File: src/rtl/pipe_ctrl.sv
// Run-control and load-use hazard sequencer for the 5-stage 16-bit pipeline.
// Owns the global exec/idle state, start/halt/single-step control and debug cycle counters.
module pipe_ctrl #(
    parameter int CNT_W = 16
) (
    input  logic             clock,
    input  logic             reset,
    input  logic             start,
    input  logic             step_mode,
    input  logic             step,
    input  logic [15:0]      id_ir,
    input  logic [15:0]      ex_ir,
    input  logic [15:0]      wb_ir,
    input  logic             jump,
    output logic             state,
    output logic             stall,
    output logic             bubble,
    output logic             halted,
    output logic [CNT_W-1:0] cycle_cnt,
    output logic [CNT_W-1:0] stall_cnt
);

    localparam logic [4:0] OP_NOP   = 5'd0;
    localparam logic [4:0] OP_HALT  = 5'd1;
    localparam logic [4:0] OP_LOAD  = 5'd2;
    localparam logic [4:0] OP_STORE = 5'd3;
    localparam logic [4:0] OP_ADD   = 5'd4;
    localparam logic [4:0] OP_ADDC  = 5'd5;
    localparam logic [4:0] OP_SUB   = 5'd6;
    localparam logic [4:0] OP_SUBC  = 5'd7;
    localparam logic [4:0] OP_CMP   = 5'd8;
    localparam logic [4:0] OP_AND   = 5'd9;
    localparam logic [4:0] OP_OR    = 5'd10;
    localparam logic [4:0] OP_XOR   = 5'd11;
    localparam logic [4:0] OP_SHL   = 5'd12;
    localparam logic [4:0] OP_SHR   = 5'd13;
    localparam logic [4:0] OP_CAL   = 5'd14;
    localparam logic [4:0] OP_CAR   = 5'd15;
    localparam logic [4:0] OP_ADDI  = 5'd16;
    localparam logic [4:0] OP_SUBI  = 5'd17;
    localparam logic [4:0] OP_MOVI  = 5'd18;
    localparam logic [4:0] OP_JUMP  = 5'd24;
    localparam logic [4:0] OP_JZ    = 5'd25;
    localparam logic [4:0] OP_JNZ   = 5'd26;
    localparam logic [4:0] OP_JS    = 5'd27;
    localparam logic [4:0] OP_JNS   = 5'd28;
    localparam logic [4:0] OP_JC    = 5'd29;
    localparam logic [4:0] OP_JNC   = 5'd30;

    typedef enum logic [2:0] {
        S_IDLE   = 3'd0,
        S_RUN    = 3'd1,
        S_PAUSE  = 3'd2,
        S_STEP   = 3'd3,
        S_HALTED = 3'd4
    } fsm_t;

    fsm_t fsm_q, fsm_d;
    logic start_q, step_q;
    logic start_p, step_p;
    logic wb_halt;
    logic [4:0] id_op, ex_op;
    logic use_r1, use_r2, use_r3;
    logic load_use;

    assign start_p = start & ~start_q;
    assign step_p  = step & ~step_q;
    assign wb_halt = (wb_ir[15:11] == OP_HALT);
    assign id_op   = id_ir[15:11];
    assign ex_op   = ex_ir[15:11];

    always_ff @(posedge clock or posedge reset) begin
        if (reset) begin
            fsm_q   <= S_IDLE;
            start_q <= 1'b0;
            step_q  <= 1'b0;
        end else begin
            fsm_q   <= fsm_d;
            start_q <= start;
            step_q  <= step;
        end
    end

    // HALT reaching WB beats every other transition out of RUN/STEP.
    always_comb begin
        fsm_d = fsm_q;
        case (fsm_q)
            S_IDLE: begin
                if (start_p) fsm_d = step_mode ? S_PAUSE : S_RUN;
            end
            S_RUN: begin
                if (wb_halt)        fsm_d = S_HALTED;
                else if (step_mode) fsm_d = S_PAUSE;
            end
            S_PAUSE: begin
                if (step_p)                       fsm_d = S_STEP;
                else if (start_p && !step_mode)   fsm_d = S_RUN;
            end
            S_STEP: begin
                fsm_d = wb_halt ? S_HALTED : S_PAUSE;
            end
            S_HALTED: begin
                if (start_p) fsm_d = S_IDLE;
            end
            default: fsm_d = S_IDLE;
        endcase
    end

    assign state  = (fsm_q == S_RUN) || (fsm_q == S_STEP);
    assign halted = (fsm_q == S_HALTED);

    always_comb begin
        use_r1 = 1'b0;
        use_r2 = 1'b0;
        use_r3 = 1'b0;
        case (id_op)
            OP_JZ, OP_JNZ, OP_JS, OP_JNS, OP_JC, OP_JNC,
            OP_ADDI, OP_SUBI, OP_MOVI:                     use_r1 = 1'b1;
            OP_STORE: begin
                use_r1 = 1'b1;
                use_r2 = 1'b1;
            end
            OP_LOAD, OP_SHL, OP_SHR, OP_CAL, OP_CAR:       use_r2 = 1'b1;
            OP_ADD, OP_ADDC, OP_SUB, OP_SUBC, OP_CMP,
            OP_AND, OP_OR, OP_XOR: begin
                use_r2 = 1'b1;
                use_r3 = 1'b1;
            end
            default: ;
        endcase
    end

    // Only a LOAD one stage ahead needs a stall; one stage later, MEM forwarding covers it.
    always_comb begin
        load_use = 1'b0;
        if (ex_op == OP_LOAD && id_op != OP_JUMP) begin
            load_use = (use_r1 && id_ir[10:8] == ex_ir[10:8]) ||
                       (use_r2 && id_ir[6:4]  == ex_ir[10:8]) ||
                       (use_r3 && id_ir[2:0]  == ex_ir[10:8]);
        end
    end

    // A taken jump flushes ID/IF anyway, so spending a stall cycle would be wasted.
    assign stall  = state & load_use & ~jump;
    assign bubble = stall;

    always_ff @(posedge clock or posedge reset) begin
        if (reset) begin
            cycle_cnt <= '0;
            stall_cnt <= '0;
        end else begin
            if (state && cycle_cnt != {CNT_W{1'b1}}) cycle_cnt <= cycle_cnt + CNT_W'(1);
            if (stall && stall_cnt != {CNT_W{1'b1}}) stall_cnt <= stall_cnt + CNT_W'(1);
        end
    end

    logic unused_ok;
    assign unused_ok = (id_op == OP_NOP) & (ex_op == OP_NOP);

endmodule

File: config.mk
export PLATFORM = asap7
export DESIGN_NAME = pipe_ctrl
export DESIGN_NICKNAME = d
export VERILOG_FILES = /design/src/rtl/pipe_ctrl.sv
export SDC_FILE = /design/constraint.sdc
export NUM_CORES = 1
export LEC_CHECK = 0
export ABC_CLOCK_PERIOD_IN_PS = 480
export BUFFER_PORTS_ARGS = -buffer_cell BUFx2_ASAP7_75t_R
export CORE_ASPECT_RATIO = 2
export CORE_MARGIN = 1
export CORE_UTILIZATION = 46
export CORNER = TC
export DETAILED_ROUTE_END_ITERATION = 16
export PLACE_DENSITY_LB_ADDON = 0.05
export SYNTH_ARGS = -nofsm -noshare
export SYNTH_HDL_FRONTEND = slang
export SYNTH_SLANG_ARGS = --single-unit
File: constraint.sdc
# times in ps, capacitances in fF
create_clock -name clock -period 480 [get_ports clock]
set_input_delay 144 -clock clock [delete_from_list [all_inputs] [get_ports clock]]
set_output_delay 144 -clock clock [all_outputs]
set_load 2 [all_outputs]
==> impl_metrics.yaml, run 1 <==
critical_path:
  crit_arrival_ps: 315
  cp_num_buf_inv: 2
  path_class: "input pin to output pin"
  cp_common_cell: "BUFx2"
  crit_chain: "BUFx2 > XOR2x2 > AND4x1 > OAI21x1 > OA21x2 > NOR2x2 > BUFx2"
  max_stage_delay_ps: 37
  slowest_stage: "XOR2x2"
  crit_fanout: 6
  worstSetupEndpointType: "output pin"
  cp.required_ps: 336
  cp_top_family: "buffers and inverters"
  start_kind: "input pin"
placement:
  place_congestion: 0.530
  place_hpwl_um: 470
  io_buffers: 68
  place_area_um2: 40.6
  numPlacedInstances: 404
  post-place-ws_ps: 19.9
sta:
  finalMaxSlewViolations: 0
  hold_viol: 0
  fin_crit_ps: 459
  timing.final.ws_setup_ps: 21.3
  finalClockSkew_ps: 2.98
  tightest_slew_ps: 101
  rsz0062_at_grt: "no"
  period_share_pct: 95.6
  max_freq_mhz: 2180
  max_slew_margin_pct: 68.4
  tns_ps: 0
  setup_viol: 0
clock_tree:
  postCtsSetupBuffers: 0
  cts_tree: "built"
  root_buffer: "BUFx4"
  insertion_delay_ps: 55
  ctsResizeCount: 0
  cts.reportedPaths.clkPinSlew_ps: 22
  cts.sinks: 37
  ctsHoldBuffers: 0
  htreeDepth: 2
  cts_made_buffers: 5
  cts_buffer_depth: 2
drt:
  wirelength_um: 578
  remaining_drc_errors: 0
  post_drt_wl_per_cell_um: 1.40
  via_per_inst: 5.43
  first_pass_iters: 3
  first_iter_violations: 31
  vias: 2236
  detail-route-antenna-nets: 0
global_route:
  grt_overflow: 0
  grt_start_max_net_pins: 32
  first_global_vias: 2274
  track_usage_pct: 7.09
  grt_pass1_wl_um: 976
die:
  ios: 90
  coreArea_um2: 67.7
  die_h_um: 13.7
  dieArea_um2: 108
  die_w_um: 7.87
  num_rows: 43
  start_util_pct: 46.9
pwr:
  ir_drop_v: 0.00413
  finalPower_w: 0.000239
  power_density_nw_per_um2: 5760
  power.leakage_nw: 30.5
synth:
  yosysTopAreaCell: "DFFASRHQNx1"
  synthTopCellsByArea: "DFFASRHQNx1 (44%), XNOR2x2 (12%), INVx1 (5.8%)"
  ys_ff_latch: 37
  netlist_area_um2: 31.7
  yosys_warnings: 1
  ys_seq_area_share_pct: 44.2
  syn_inst: 216
  yosysTopAreaCellShare_pct: 44.2
  avgSynthCellArea_um2: 0.147
  yosys.cell_types.count: 28
final_layout:
  area_delta_synth_final_pct: 30.7
  instances_no_fill: 412
  fin_nets: 379
  design_area_um2: 41.5
  drive_gt1_share_pct: 38.7
  antenna_cells_inserted: 0
flow_run:
  maxCapViolCount: 0
outcome:
  run_status: "finished, final reports clean"
worst_hold_path:
  hold_path_class: "flop to flop"
-- kinds of logic after synthesis --
family	synth area share [%]
AOI/OAI and AO/OA	8.54
xor gates and xnor gates	16.9
buffers and inverters	7.40
DFF	44.2
other	0.138
and+or+nand+nor	22.8
-- state kept, by name, summed over array words and instances (netlist names) --
signal and flops:
stall_cnt 16, cycle_cnt 16, fsm_q 3, start_q 1
step_q 1
-- cell usage after synthesis, drive strengths merged --
| cell | count |
|---|---|
| OAI22 | 2 |
| OR3 | 15 |
| NOR2 | 7 |
| DFFASRHQN | 37 |
| OR5 | 11 |
| BUF | 5 |
| AOI21 | 2 |
| TIEHI | 1 |
| AOI22 | 1 |
| AO21 | 2 |
| OR4 | 15 |
| AND3 | 6 |
| AOI211 | 1 |
| OAI21 | 11 |
| INV | 43 |
| OA21 | 4 |
| OR2 | 1 |
| XNOR2 | 28 |
| NAND2 | 7 |
| XOR2 | 5 |
| AND2 | 8 |
| AND4 | 4 |
-- worst paths after layout --
path,from,to,slack (ps),depth (start not counted)
max,id_ir[14],bubble,21,7
min,stall_cnt[15],stall_cnt[15],59,1
max reg2reg,cycle_cnt[1],cycle_cnt[10],101,6
min reg2reg,stall_cnt[15],stall_cnt[15],59,1
max in group asynchronous,reset,fsm_q[2],300,3
min in group asynchronous,reset,cycle_cnt[2],94,2
-- worst reg2reg max path, stage delays in order (launching register included) --
cell and delay (ps):
DFFASRHQNx1 76, OR3x1 49, OR5x1 67, OR5x1 55
NAND2x1 52, OR3x2 40, XNOR2x1 22
-- where the power goes --
group,switching (W),internal [W]
registers,0.0000130,0.0000785
clock network,0.0000298,0.0000286
logic,0.0000470,0.0000422
-- area by class of cell --
cell class	count	area, um2
Fill cell	412	26.2
Multi-Input combinational cell	130	15.4
Sequential cell	37	14.0
Timing Repair Buffer	71	5.22
Tap cell	86	2.51
Inverter	43	1.90
Tie cell	37	1.62
Clock buffer	7	0.758
Clock inverter	1	0.0729
-- through the flow --
stage | utilization [%] | hold WS, ps
after floorplan | - | 56.6
after global placement | 60.0 | 60.4
after detailed placement | 60.0 | 60.3
after CTS | 61.3 | 60.1
after global routing | 61.3 | 63.0
final | 61.3 | 59.4
-- cell usage in the layout (no fill, tap or decap), types with 2 or more instances in the layout --
cell          n
OR4x1        15
AND4x1        4
AO21x1        2
NOR2x1        6
AND2x4        2
DFFASRHQNx1  37
NAND2x1       7
OR3x1        11
BUFx2        69
AND2x2        6
XOR2x2        5
OAI22x1       2
OAI21x1      11
AOI21x1       2
OA21x2        4
TIEHIx1      37
OR5x1        11
AND3x1        6
INVx1        42
XNOR2x1       5
BUFx3         3
OR3x2         4
XNOR2x2      23
BUFx4         5
-- layer usage --
| layer | routed length (um) | vias up | global-route usage, % |
|---|---|---|---|
| M1 | - | 890 | - |
| M2 | 172 | 1188 | 12.5 |
| M3 | 306 | 116 | 14.5 |
| M4 | 52 | 42 | 3.47 |
| M5 | 47 | 0 | 4.37 |
| M6 | 0 | 0 | 0 |
| M7 | 0 | - | 0 |
Power figures use the tool's default switching activity.
==> run 2: changes to the inputs <==
PLACE_DENSITY = 0.76   (was not set)
PLACE_DENSITY_LB_ADDON = not set   (was 0.05)
==> impl_metrics.yaml, run 2 (synthesized netlist as in run 1, its figures left out) <==
outcome:
  run_status: "finished, final reports clean"
clock_tree:
  cts.reportedPaths.clkPinSlew_ps: 20
  cts.sinks: 37
  root_buffer: "BUFx4"
  htreeDepth: 2
  insertion_delay_ps: 55
  ctsHoldBuffers: 0
  cts_made_buffers: 5
  postCtsSetupBuffers: 0
  ctsResizeCount: 0
  cts_buffer_depth: 2
  cts_tree: "built"
global_route:
  track_usage_pct: 7.08
  grt_start_max_net_pins: 21
  first_global_vias: 2317
  grt_overflow: 0
  grt_pass1_wl_um: 976
critical_path:
  cp.required_ps: 336
  r2r_start: "cycle_cnt[1]"
  reg2reg_depth: 6
  crit_fanout: 3
  start_kind: "input pin"
  crit_start: "ex_ir[9]"
  crit_arrival_ps: 313
  worstSetupEndpointType: "output pin"
  path_class: "input pin to output pin"
sta:
  hold_viol: 0
  tightest_slew_ps: 168
  finalMaxSlewViolations: 0
  period_share_pct: 95.2
  max_slew_margin_pct: 47.4
  tns_ps: 0
  rsz0062_at_grt: "no"
  finalClockSkew_ps: 3.02
  setup_viol: 0
  fin_hold_ws_ps: 59.8
  max_freq_mhz: 2190
  fin_crit_ps: 457
die:
  die_w_um: 7.87
  die_h_um: 13.7
  dieArea_um2: 108
  ios: 90
  coreArea_um2: 67.7
  start_util_pct: 46.9
  num_rows: 43
drt:
  first_pass_iters: 2
  detail-route-antenna-nets: 0
  wirelength_um: 580
  first_iter_violations: 46
  remaining_drc_errors: 0
  vias: 2227
  post_drt_wl_per_cell_um: 1.41
  via_per_inst: 5.42
placement:
  place_congestion: 0.521
  place_hpwl_um: 489
  io_buffers: 68
final_layout:
  final_common_cell: "BUFx2"
  fin_nets: 379
  area_delta_synth_final_pct: 30.5
  final_cell_mix: "BUFx2 (69), INVx1 (42), DFFASRHQNx1 (37), TIEHIx1 (37), XNOR2x2 (23)"
  fin_util_pct: 61.2
  antenna_cells_inserted: 0
  drive_gt1_share_pct: 38.5
  reg_top3: "cycle_cnt: 16 flops, stall_cnt: 16 flops, fsm_q: 3 flops"
flow_run:
  maxCapViolCount: 0
pwr:
  power.leakage_nw: 30.4
  ir_drop_v: 0.00521
  power_density_nw_per_um2: 5710
worst_hold_path:
  worstHoldStart: "cycle_cnt[15]"
  hold_depth: 1
  hold_path_class: "flop to flop"
==> run 2: changes by cell type in the layout (fill, tap and decap cells not counted) <==
cell	change
INVx3	-1
==> run 2: through the flow <==
| stage | setup slack [ps] | instances | cell area, um2 | total power (W) |
|---|---|---|---|---|
| 2_1_floorplan | 1.98 | 252 | 33.4 | 0.000164 |
| 3_3_place_gp | 25.4 | 404 | 40.6 | 0.000182 |
| 3_5_place_dp | 23.6 | 404 | 40.6 | 0.000184 |
| 4_1_cts | 23.4 | 411 | 41.4 | 0.000238 |
| 5_1_grt | 19.4 | 411 | 41.4 | 0.000247 |
| 6_report | 22.9 | 411 | 41.4 | 0.000236 |
==> run 2: metal layers <==
metal | wire length (um) | track usage (%)
M4 | 60 | 3.83
M6 | 0 | 0
M5 | 35 | 3.76
M7 | 0 | 0
M2 | 163 | 11.6
M3 | 320 | 15.3
==> run 2: worst paths after layout <==
kind                            endpoint  slack, ps
max in group asynchronous         step_q        254
hold / removal             cycle_cnt[15]         60
min in group asynchronous   cycle_cnt[3]        126
setup / recovery                  bubble         23
setup reg to reg           cycle_cnt[10]         99
hold reg to reg            cycle_cnt[15]         60
==> run 2: critical path, cell delays in order <==
cell    delay, ps
BUFx2          20
XOR2x2         27
AO21x1         24
OR3x1          33
OA21x2         31
NOR2x2         11
BUFx2          22
==> run 2: final cells by class <==
class                   count  area (um2)
tie cells                  37        1.62
inverters                  43        1.90
multi-input cells         130        15.4
flip-flops and latches     37        14.0
clock buffers               7       0.758
repair buffers             71        5.22
well taps                  86        2.51
fillers                   396        26.3
==> run 2: power breakdown <==
group	switching [W]	internal, W	leakage, nW	total, W
Sequential	0.0000127	0.0000786	5.81	0.0000913
Clock	0.0000276	0.0000278	0.904	0.0000555
Combinational	0.0000474	0.0000422	23.7	0.0000896
Total	0.0000878	0.000149	30.4	0.000236
==> run 3: changes to the inputs <==
BUFFER_PORTS_ARGS = -buffer_cell BUFx4_ASAP7_75t_R   (was -buffer_cell BUFx2_ASAP7_75t_R)
CORE_MARGIN = not set   (was 1)
RECOVER_POWER = 100   (was not set)
==> impl_metrics.yaml, run 3 (synthesized netlist as in run 1, its figures left out) <==
critical_path:
  cp_common_cell: "BUFx4"
  cp.required_ps: 336
  max_stage_delay_ps: 32
  r2r-end: "cycle_cnt[7]"
  endpoint: "stall"
  slowest_stage: "OR3x1"
  path_class: "input pin to output pin"
  cp_num_buf_inv: 2
  crit_arrival_ps: 319
  reg2reg_depth: 6
  worstSetupEndpointType: "output pin"
  r2r_start: "cycle_cnt[1]"
  cp_top_family: "compound AO/OA/AOI/OAI gates"
  crit_start: "ex_ir[9]"
  crit_chain: "BUFx4 > XOR2x2 > AO21x1 > OR3x1 > OA21x2 > NOR2x2 > BUFx4"
  critical_path_depth: 7
  start_kind: "input pin"
  rrSetupSlack_ps: 97
  crit_fanout: 3
final_layout:
  final_cell_mix: "BUFx4 (73), INVx1 (43), DFFASRHQNx1 (37), TIEHIx1 (37), XNOR2x2 (23)"
  design_area_um2: 43.3
  reg_top3: "cycle_cnt: 16 flops, stall_cnt: 16 flops, fsm_q: 3 flops"
  drive_gt1_share_pct: 38.2
  n_fill_cell: 370
  fin_nets: 379
  antenna_cells_inserted: 0
  multi_input_area_um2: 15.4
  ff_latch_area_um2: 14.0
  final_common_cell: "BUFx4"
  area_delta_synth_final_pct: 36.5
die:
  coreArea_um2: 67.7
  ios: 90
  die_w_um: 7.87
  die_h_um: 13.7
  num_rows: 43
  start_util_pct: 46.9
  dieArea_um2: 108
drt:
  m3_length_um: 318
  wirelength_um: 583
  post_drt_wl_per_cell_um: 1.42
  first_iter_violations: 49
  m4_length_um: 54
  highest_layer: "M5"
  via_per_inst: 5.41
  remaining_drc_errors: 0
  vias: 2225
  first_pass_iters: 2
  detail-route-antenna-nets: 0
  drt-m2-wl_um: 177
sta:
  hold_viol: 0
  setup_viol: 0
  tns_ps: 0
  fin_crit_ps: 463
  max_freq_mhz: 2160
  max_slew_margin_pct: 46.4
  period_share_pct: 96.6
  fin_hold_ws_ps: 60.3
  timing.final.ws_setup_ps: 16.5
  rsz0062_at_grt: "no"
  finalMaxSlewViolations: 0
  tightest_slew_ps: 171
  finalClockSkew_ps: 3.35
placement:
  place_hpwl_um: 495
  place_congestion: 0.506
  place_area_um2: 42.6
  io_buffers: 68
  post-place-ws_ps: 16.2
clock_tree:
  ctsHoldBuffers: 0
  cts_buffer_depth: 2
  insertion_delay_ps: 55
  cts.reportedPaths.clkPinSlew_ps: 21
  htreeDepth: 2
  ctsResizeCount: 0
  postCtsSetupBuffers: 0
  root_buffer: "BUFx4"
  cts_tree: "built"
  cts.sinks: 37
  cts_made_buffers: 5
flow_run:
  maxCapViolCount: 0
worst_hold_path:
  hold_path_class: "flop to flop"
  hold_depth: 1
outcome:
  run_status: "finished, final reports clean"
pwr:
  ir_drop_v: 0.00449
  power_density_nw_per_um2: 5630
  power.leakage_nw: 35.1
  finalPower_w: 0.000244
global_route:
  grt_pass1_wl_um: 999
  grt_overflow: 0
  track_usage_pct: 7.19
  first_global_vias: 2357
  grt_start_max_net_pins: 21
[run 3: changes by cell type in the layout (fill, tap and decap cells not counted)]
cell   before  now
INVx1      42   43
INVx2       1    0
BUFx3       3    0
BUFx4       5   73
BUFx2      69    4
[run 3: per-layer routing]
metal,track usage (%),vias up
M6,0,0
M4,3.67,34
M7,0,-
M5,3.65,0
M3,15.4,100
M1,-,888
M2,12.4,1203
[run 3: report_power, final]
group          internal [W]  leakage (nW)  switching [W]
combinational     0.0000502          28.4      0.0000472
sequential        0.0000786          5.81      0.0000130
clock             0.0000278         0.904      0.0000273
total              0.000157          35.1      0.0000875
[run 3: worst min-delay path by stage]
stage / start / endpoint / slack [ps]
after CTS: stall_cnt[15] / stall_cnt[15] / 60
after floorplan: stall_cnt[15] / stall_cnt[15] / 57
after global placement: stall_cnt[15] / stall_cnt[15] / 60
after detailed placement: stall_cnt[15] / stall_cnt[15] / 61
after global routing: stall_cnt[15] / stall_cnt[15] / 61
final: stall_cnt[15] / stall_cnt[15] / 60
[run 3: per-stage QoR]
step / util (%) / cells
floorplan: - / 252
global placement: 63.0 / 404
detailed placement: 63.0 / 404
CTS: 64.1 / 411
global route: 64.0 / 411
finish: 64.0 / 411
[run 3: cell type report]
| class | count | area share (%) |
|---|---|---|
| Sequential cell | 37 | 32.4 |
| Tap cell | 86 | 5.79 |
| Timing Repair Buffer | 71 | 16.5 |
| Multi-Input combinational cell | 130 | 35.5 |
| Inverter | 43 | 4.34 |
| Clock buffer | 7 | 1.75 |
| Tie cell | 37 | 3.73 |
